**config.mk**
```make
export PLATFORM = ihp-sg13g2
export DESIGN_NAME = if_id_queue
export DESIGN_NICKNAME = d
export VERILOG_FILES = /design/src/rtl/if_id_queue_pkg.sv /design/src/rtl/if_id_queue_fifo_ctrl.sv /design/src/rtl/if_id_queue.sv
export SDC_FILE = /design/constraint.sdc
export NUM_CORES = 1
export LEC_CHECK = 0
export BUFFER_PORTS_ARGS = -buffer_cell sg13g2_buf_1
export CORE_MARGIN = 25
export CORE_UTILIZATION = 50
export DETAILED_ROUTE_END_ITERATION = 7
export HOLD_SLACK_MARGIN = 0.02
export PLACE_DENSITY = 0.75
export SYNTH_ARGS = -nofsm -noshare
export SYNTH_HDL_FRONTEND = slang
export SYNTH_HIERARCHICAL = 1
export SYNTH_SLANG_ARGS = --single-unit
```
**constraint.sdc**
```tcl
create_clock -name clk -period 1.5 [get_ports clk]
set_input_delay 0.15 -clock clk [delete_from_list [all_inputs] [get_ports clk]]
set_output_delay 0.15 -clock clk [all_outputs]
set_load 0.03 [all_outputs]
```
**src/rtl/if_id_queue_pkg.sv**
```systemverilog
// Shared fetch/decode definitions: NOP encoding, exception codes and the
// default entry field widths used by the IF/ID queue.
package cpu_defs;

  localparam int          INSTR_W  = 32;
  localparam int          EXC_W    = 5;
  localparam logic [31:0] NOP      = 32'h0000_0000;  // sll $0,$0,0

  localparam logic [EXC_W-1:0] EXC_NONE = 5'd0;
  localparam logic [EXC_W-1:0] EXC_ADEL = 5'd4;
  localparam logic [EXC_W-1:0] EXC_RI   = 5'd10;

endpackage

```
**src/rtl/if_id_queue_fifo_ctrl.sv**
```systemverilog
// Pointer/occupancy bookkeeping for the IF/ID queue. The storage array lives
// in the parent; this block only decides when and where to write and read.
module fifo_ctrl
  import cpu_defs::*;
#(
  parameter int  DEPTH = 4,
  localparam int PW    = $clog2(DEPTH),
  localparam int CW    = PW + 1
) (
  input  logic          clk,
  input  logic          reset,
  input  logic          flush,
  input  logic          push_req,
  input  logic          pop_req,
  output logic          wr_en,
  output logic [PW-1:0] rd_ptr,
  output logic [PW-1:0] wr_ptr,
  output logic [CW-1:0] count,
  output logic          full,
  output logic          empty
);

  logic [PW-1:0] rd_ptr_q, rd_ptr_d;
  logic [PW-1:0] wr_ptr_q, wr_ptr_d;
  logic [CW-1:0] count_q, count_d;
  logic          push, pop;

  // full/empty come only from the registered count, so there is no
  // combinational path from decode's ready back to fetch's ready.
  assign full  = (count_q == CW'(DEPTH));
  assign empty = (count_q == '0);
  assign push  = push_req & ~full;
  assign pop   = pop_req & ~empty;
  assign wr_en = push & ~flush & ~reset;

  always_comb begin
    rd_ptr_d = rd_ptr_q;
    wr_ptr_d = wr_ptr_q;
    count_d  = count_q;
    if (flush) begin
      rd_ptr_d = '0;
      wr_ptr_d = '0;
      count_d  = '0;
    end else begin
      // DEPTH is a power of two, so pointer wrap is plain overflow.
      if (push) wr_ptr_d = wr_ptr_q + 1'b1;
      if (pop)  rd_ptr_d = rd_ptr_q + 1'b1;
      case ({push, pop})
        2'b10:   count_d = count_q + 1'b1;
        2'b01:   count_d = count_q - 1'b1;
        default: count_d = count_q;
      endcase
    end
  end

  always_ff @(posedge clk) begin
    if (reset) begin
      rd_ptr_q <= '0;
      wr_ptr_q <= '0;
      count_q  <= '0;
    end else begin
      rd_ptr_q <= rd_ptr_d;
      wr_ptr_q <= wr_ptr_d;
      count_q  <= count_d;
    end
  end

  assign rd_ptr = rd_ptr_q;
  assign wr_ptr = wr_ptr_q;
  assign count  = count_q;

endmodule

```
**src/rtl/if_id_queue.sv**
```systemverilog
// DEPTH-entry decoupling queue between fetch and decode. Presents a NOP
// bubble (all-zero fields) to decode whenever the queue is empty.
module if_id_queue
  import cpu_defs::*;
#(
  parameter int  WIDTH = 32,
  parameter int  DEPTH = 4,
  parameter int  EXC_W = 5,
  localparam int PW    = $clog2(DEPTH),
  localparam int CW    = PW + 1
) (
  input  logic             clk,
  input  logic             reset,
  input  logic             flush,
  input  logic             f_valid,
  output logic             f_ready,
  input  logic [WIDTH-1:0] INSTR,
  input  logic [WIDTH-1:0] PC4,
  input  logic [EXC_W-1:0] f_exc,
  input  logic             f_bd,
  output logic             d_valid,
  input  logic             d_ready,
  output logic [WIDTH-1:0] IR_D,
  output logic [WIDTH-1:0] PC4_D,
  output logic [EXC_W-1:0] EXC_D,
  output logic             BD_D,
  output logic [CW-1:0]    count
);

  logic          wr_en, full, empty;
  logic [PW-1:0] rd_ptr, wr_ptr;

  fifo_ctrl #(.DEPTH(DEPTH)) u_ctrl (
    .clk      (clk),
    .reset    (reset),
    .flush    (flush),
    .push_req (f_valid),
    .pop_req  (d_ready),
    .wr_en    (wr_en),
    .rd_ptr   (rd_ptr),
    .wr_ptr   (wr_ptr),
    .count    (count),
    .full     (full),
    .empty    (empty)
  );

  assign f_ready = ~full;
  assign d_valid = ~empty;

  // Storage is deliberately unreset; stale contents are masked by d_valid.
  logic [WIDTH-1:0] ir_mem  [DEPTH];
  logic [WIDTH-1:0] pc4_mem [DEPTH];
  logic [EXC_W-1:0] exc_mem [DEPTH];
  logic             bd_mem  [DEPTH];

  always_ff @(posedge clk) begin
    if (wr_en) begin
      ir_mem[wr_ptr]  <= INSTR;
      pc4_mem[wr_ptr] <= PC4;
      exc_mem[wr_ptr] <= f_exc;
      bd_mem[wr_ptr]  <= f_bd;
    end
  end

  assign IR_D  = d_valid ? ir_mem[rd_ptr]  : WIDTH'(NOP);
  assign PC4_D = d_valid ? pc4_mem[rd_ptr] : '0;
  assign EXC_D = d_valid ? exc_mem[rd_ptr] : EXC_W'(EXC_NONE);
  assign BD_D  = d_valid & bd_mem[rd_ptr];

endmodule

```
==> results of run 1 <==
-- final cells by class --
| cell class | count | area [µm²] |
|---|---|---|
| repair buffers | 256 | 2393 |
| tie cells | 287 | 2083 |
| clock inverters | 1 | 5.443 |
| fillers | 2241 | 18990 |
| flip-flops and latches | 287 | 14060 |
| clock buffers | 49 | 2027 |
| inverters | 6 | 45.36 |
| multi-input cells | 469 | 8909 |
-- metrics by stage --
| step | total power, µW | setup TNS [ns] | hold slack (ns) | setup slack (ns) |
|---|---|---|---|---|
| 6_report | 19940 | 0 | 0.07850 | 0.07954 |
| 5_1_grt | 20480 | -0.01477 | 0.04369 | -0.006162 |
| 4_1_cts | 20010 | -0.002006 | 0.04124 | -0.002006 |
| 3_5_place_dp | 13490 | 0 | 0.3092 | 0.05561 |
| 3_3_place_gp | 13440 | 0 | 0.3075 | 0.05997 |
| 2_1_floorplan | 13070 | 0 | 0.2547 | 0.1798 |
-- registers in the layout, summed over array words and instances (netlist names) --
| signal | count |
|---|---|
| u_ctrl/wr_ptr | 2 |
| ir_mem | 128 |
| u_ctrl/rd_ptr | 2 |
| exc_mem | 20 |
| u_ctrl/count | 3 |
| pc4_mem | 128 |
| bd_mem | 4 |
-- kinds of logic after synthesis --
family / after synthesis
AND/OR/NAND/NOR: 103
multiplexers: 353
AO/OA/AOI/OAI: 13
buffers and inverters: 65
other: 2
flip-flops: 287
-- worst max path at each step --
stage | end | slack [ns] | depth (start not counted)
floorplan | bd_mem[0] | 0.18 | 9
detailed placement | ir_mem[2][6] | 0.06 | 7
CTS | PC4_D[11] | -0.002 | 5
global route | IR_D[3] | -0.006 | 5
finish | IR_D[0] | 0.08 | 5
global placement | pc4_mem[2][12] | 0.06 | 7
-- synth_stat cells, types with 2 or more instances --
| master | count | area [µm²] |
|---|---|---|
| nand2_1 | 5 | 36.29 |
| nand2b_1 | 3 | 27.22 |
| inv_1 | 3 | 16.33 |
| nor3_2 | 3 | 48.99 |
| or2_1 | 2 | 18.14 |
| nor4_1 | 2 | 21.77 |
| nand3b_1 | 2 | 25.40 |
| buf_4 | 9 | 130.6 |
| buf_2 | 2 | 18.14 |
| dfrbpq_1 | 287 | 14060 |
| nor2_1 | 3 | 21.77 |
| o21ai_1 | 5 | 45.36 |
| tiehi | 2 | 14.52 |
| buf_16 | 21 | 952.6 |
| a21oi_2 | 2 | 29.03 |
| nand3_1 | 2 | 18.14 |
| or3_1 | 3 | 38.10 |
| and2_1 | 74 | 671.3 |
| mux2_1 | 283 | 5135 |
| inv_4 | 2 | 21.77 |
| mux4_1 | 70 | 2667 |
| a21oi_1 | 5 | 45.36 |
| buf_8 | 20 | 471.7 |
| buf_1 | 7 | 50.80 |
-- where the power goes --
group	switching, µW	internal, µW
clock network	2210	4300
registers	334	11600
logic	575	916
-- metal layers --
layer | part of all wire (%) | GRT usage [%] | vias to the layer above
Metal4 | 0.42 | 0 | 0
Metal3 | 46 | 12.27 | 30
Metal2 | 54 | 17.53 | 3436
Metal5 | 0 | 0 | -
Metal1 | - | - | 4107
-- timing repair --
item,in CTS,in global routing
setup buffers,1,1
gates resized for setup,17,42
pin swaps,1,2
endpoints found under the setup margin,64,105
==> results.sh, run 1 <==
export IMPL_num_antenna_cells=0
export IMPL_initial_utilization_pct=50.81
export IMPL_routedWlPerCell_um=30.43
export IMPL_grt_max_degree=9
export IMPL_gp_congestion=0.5305
export IMPL_ant_nets=0
export IMPL_synth_mux_area_share_pct=31.65
export IMPL_metal4_length_um=173
export IMPL_drtPass1Iterations=4
export IMPL_crit_required_ns=1.35
export IMPL_critical_path_arrival_ns=1.27
export IMPL_clock_latency_ns=0.30
export IMPL_synth_simple_area_share_pct=3.945
export IMPL_synth_seq_cells=287
export IMPL_worstHoldEndpoint="bd_mem[3]"
export IMPL_relSlewSlack_pct=92.00
export IMPL_design_die_area_um2=74010
export IMPL_io_pins=150
export IMPL_fin_skew_ns=0.006550
export IMPL_reg2reg_depth=9
export IMPL_rsz0062_at_grt="yes"
export IMPL_cap_violations=0
export IMPL_stdcell_count=1355
export IMPL_cts_hold_buf=0
export IMPL_core_um2=48510
export IMPL_drt_wl_total_mm=41.24
export IMPL_p_leak_uw=1.414
export IMPL_dieHeight_um=272.0
export IMPL_drv_slew=0
export IMPL_antenna_found_initial=0
export IMPL_synth_comb_area_leader="multiplexers"
export IMPL_fmax_mhz=704.0
export IMPL_std_cell_rows=58
export IMPL_avgSynthCellArea_um2=29.95
export IMPL_area_growth_pct=19.76
export IMPL_cp_end_kind="output pin"
export IMPL_synth_xor_xnor_area_share_pct=0
export IMPL_grt_util_all_layers_pct=7.323
export IMPL_htreeDepth=3
export IMPL_drive_above_1_share_pct=10.41
export IMPL_final_cell_mix="287 x dfrbpq_1, 287 x tiehi, 283 x mux2_1"
export IMPL_synth_area_um2=24650
export IMPL_rr_endpoint="ir_mem[0][23]"
export IMPL_crit_path_top_delay_cell="dfrbpq_1"
export IMPL_yosysSeqAreaShare_pct=57.04
export IMPL_drc=0
export IMPL_grt_pass1_vias=8625
export IMPL_dp_hpwl_mm=31.98
export IMPL_tap_cells=0
export IMPL_cts_sinks=287
export IMPL_path_class="flop to output pin"
export IMPL_num_vias=7573
export IMPL_dp_cells=1303
export IMPL_setup_viol=0
export IMPL_final_cell_area_um2=29520
export IMPL_min_from="f_bd"
export IMPL_cp_num_buf_inv=3
export IMPL_numPortBuffers=149
export IMPL_clock_path_buffers=3
export IMPL_post_dp_cell_area_um2=27250
export IMPL_drv_fanout=0
export IMPL_drt_iter0_drc=203
export IMPL_cts_buffers=45
export IMPL_whs_path_depth=2
export IMPL_crit_path_cell_trace="buf_8, buf_2, mux4_1, and2_1, buf_1"
export IMPL_synth_compound_area_share_pct=0.5373
export IMPL_irDropWorstVdd_v=0.008729
export IMPL_fin_nets=1427
export IMPL_cp_top_family="buffers and inverters"
export IMPL_crit_path_start="u_ctrl/rd_ptr[1]"
export IMPL_hold_path_class="input port to flop"
export IMPL_root_buffer="buf_8"
export IMPL_cp_start_kind="flop"
export IMPL_hold_viol_final=0
export IMPL_grt_overflow=0
export IMPL_syn_inst=823
export IMPL_clk_pin_slew_worst_paths_ns=0.03
export IMPL_power_density_nw_per_um2=675.5
export IMPL_metal2_length_mm=22.24
export IMPL_synthFlopType="dfrbpq_1"
export IMPL_wl_metal3_mm=18.82
export IMPL_worst_path_largest_cell_delay_ns=0.26
export IMPL_fin_util_pct=60.85
export IMPL_fin_crit_sh_pct=94.70
export IMPL_grt_pass1_wl_mm=63.13
export IMPL_yosys_cell_types_count=30
export IMPL_yosys_warnings=4
export IMPL_finalCriticalPeriod_ns=1.420
export IMPL_die_width_um=272.0
export IMPL_worst_slew_pin_slew_ns=0.2005
export IMPL_ff2ff_setup_slack_ns=0.11
export IMPL_rr_startpoint="u_ctrl/count[0]"
export IMPL_cts_tree="built"
export IMPL_cp_max_fo=8
export IMPL_status="completed"
export IMPL_viasPerCell=5.589
(Power assumes the default switching activity.)
==> inputs of run 2 (changes only) <==
--- a/config.mk
+++ b/config.mk
@@ -10,7 +10,7 @@
 export CORE_UTILIZATION = 50
 export DETAILED_ROUTE_END_ITERATION = 7
 export HOLD_SLACK_MARGIN = 0.02
-export PLACE_DENSITY = 0.75
+export PLACE_DENSITY = 0.72
 export SYNTH_ARGS = -nofsm -noshare
 export SYNTH_HDL_FRONTEND = slang
 export SYNTH_HIERARCHICAL = 1
==> run 2 against run 1 <==
Hold slack lost 0.0035 ns. Non-clock buffer count down 6. Clock power is essentially flat. Critical path type is now flop to flop. Clock-buffer cell count unchanged. Routed wire length shrank 1.2%. Clock skew fell by 0.0020 ns.
==> results.sh, run 2 (synthesis gave the netlist of run 1 again) <==
export IMPL_status="completed"
export IMPL_gp_congestion=0.5267
export IMPL_irDropWorstVdd_v=0.007526
export IMPL_drive_above_1_share_pct=14.46
export IMPL_critical_path_arrival_ns=1.60
export IMPL_io_pins=150
export IMPL_drv_fanout=0
export IMPL_cp_end_kind="flop"
export IMPL_dp_cells=1298
export IMPL_cp_num_buf_inv=3
export IMPL_metal2_length_mm=21.96
export IMPL_stdcell_count=1349
export IMPL_drt_wl_total_mm=40.73
export IMPL_grt_util_all_layers_pct=7.277
export IMPL_num_antenna_cells=0
export IMPL_fin_util_pct=61.00
export IMPL_tap_cells=0
export IMPL_cts_tree="built"
export IMPL_setup_viol=0
export IMPL_grt_overflow=0
export IMPL_final_cell_mix="287 x tiehi, 286 x dfrbpq_1, 283 x mux2_1"
export IMPL_fin_skew_ns=0.004520
export IMPL_fin_nets=1421
export IMPL_design_die_area_um2=74010
export IMPL_dp_hpwl_mm=31.30
export IMPL_metal4_length_um=62
export IMPL_htreeDepth=3
export IMPL_dieHeight_um=272.0
export IMPL_pwr_share_clk_pct=32.7
export IMPL_worst_slew_pin_slew_ns=0.2754
export IMPL_ant_nets=0
export IMPL_routedWlPerCell_um=30.19
export IMPL_multi_input_area_um2=8907
export IMPL_path_class="flop to flop"
export IMPL_cp_top_family="simple AND/OR/NAND/NOR gates"
export IMPL_crit_required_ns=1.68
export IMPL_worst_path_largest_cell_delay_ns=0.21
export IMPL_finalCriticalPeriod_ns=1.421
export IMPL_drc=0
export IMPL_min_from="INSTR[30]"
export IMPL_crit_path_cell_trace="nor2_2, a21oi_2, and2_1, inv_4, nor3_2, buf_4, buf_4, mux2_1"
export IMPL_relSlewSlack_pct=89.02
export IMPL_fmax_mhz=703.7
export IMPL_grt_pass1_vias=8503
export IMPL_num_vias=7408
export IMPL_viasPerCell=5.491
export IMPL_hold_viol_final=0
export IMPL_drt_iter0_drc=263
export IMPL_grt_pass1_wl_mm=62.27
export IMPL_critical_path_most_common_cell="buf_4"
export IMPL_grt_max_degree=9
export IMPL_core_um2=48510
export IMPL_comb_power_share_pct=7.5
export IMPL_crit_path_start="u_ctrl/count[0]"
export IMPL_fill_cells=2271
export IMPL_rr_startpoint="u_ctrl/count[0]"
export IMPL_initial_utilization_pct=50.81
export IMPL_cts_buffers=45
export IMPL_fin_setup_tns_ns=0
export IMPL_clock_path_buffers=3
export IMPL_switching_share_pct=15.55
export IMPL_rsz0062_at_grt="yes"
export IMPL_register_area_um2=14060
export IMPL_seq_power_share_pct=59.8
export IMPL_die_width_um=272.0
export IMPL_clk_pin_slew_worst_paths_ns=0.03
export IMPL_top_regs="ir_mem x128, pc4_mem x128, exc_mem x20"
export IMPL_hold_ws_ns=0.07497
export IMPL_crit_path_top_delay_cell="dfrbpq_1"
export IMPL_cp_start_kind="flop"
export IMPL_cts_sinks=287
export IMPL_p_switching_uw=3101
export IMPL_antenna_found_initial=0
export IMPL_layout_commonest_cell="tiehi"
export IMPL_wl_metal3_mm=18.70
export IMPL_ff2ff_setup_slack_ns=0.08
export IMPL_drv_slew=0
export IMPL_cp_max_fo=8
export IMPL_internal_power_uw=16840
export IMPL_cts_hold_buf=0
export IMPL_area_growth_pct=20.06
export IMPL_drtPass1Iterations=4
export IMPL_fin_crit_sh_pct=94.73
export IMPL_hold_path_class="input port to flop"
export IMPL_std_cell_rows=58
export IMPL_root_buffer="buf_8"
export IMPL_cap_violations=0
export IMPL_numPortBuffers=149
export IMPL_p_leak_uw=1.409
export IMPL_clock_latency_ns=0.31
export IMPL_power_density_nw_per_um2=674.0
-- run 2: cell types whose count changed in the layout (fill, tap and decap cells not counted), sizes merged --
cell	change
buf	-6
-- run 2: power by group through the flow --
stage	clock network [µW]	logic [µW]	registers (µW)
after global routing	6870	1640	12000
after detailed placement	0	1450	12000
final	6520	1500	11900
after global placement	0	1430	12000
after floorplan	0	1190	11900
after CTS	6610	1490	11900
-- run 2: cell type report --
| class | instances | share of cell area, % |
|---|---|---|
| clock inverters | 1 | 0.01839 |
| multi-input cells | 469 | 30.10 |
| inverters | 6 | 0.1533 |
| repair buffers | 250 | 8.332 |
| tie cells | 287 | 7.038 |
| flip-flops and latches | 287 | 47.51 |
| clock buffers | 49 | 6.848 |
-- run 2: layer usage --
metal | global-route usage (%) | part of all wire (%) | up-vias
Metal5 | 0 | 0 | -
Metal4 | 0 | 0.15 | 0
Metal3 | 12.15 | 46 | 14
Metal2 | 17.47 | 54 | 3310
Metal1 | - | - | 4084
-- run 2: what timing repair did --
item | in CTS | in global routing
resized for setup | 79 | 35
cloned | 0 | 0
pin swaps | 1 | 1
endpoints found under the setup margin | 71 | 91
setup buffers | 1 | 0
-- run 2: worst paths after layout --
path,endpoint,depth (start not counted)
min,ir_mem[1][30],2
max,ir_mem[1][13],8
max reg2reg,ir_mem[1][13],8
min reg2reg,pc4_mem[0][10],1
-- run 2: worst register-to-register path: cells and delay by family (launching register included) --
kind                   cells  stage delay, ns
AOI/OAI and AO/OA          1            0.09
DFF                        1            0.21
muxes                      1            0.17
buffers and inverters      3            0.42
and+or+nand+nor            3            0.41
-- run 2: stage by stage --
stage	cell area [µm²]	power (µW)	setup slack [ns]
after floorplan	26720	13070	0.1798
after global placement	27190	13430	0.1272
after detailed placement	27190	13470	0.07527
after CTS	29430	20040	0.0009174
after global routing	29590	20520	-0.05217
final	29590	19950	0.07898
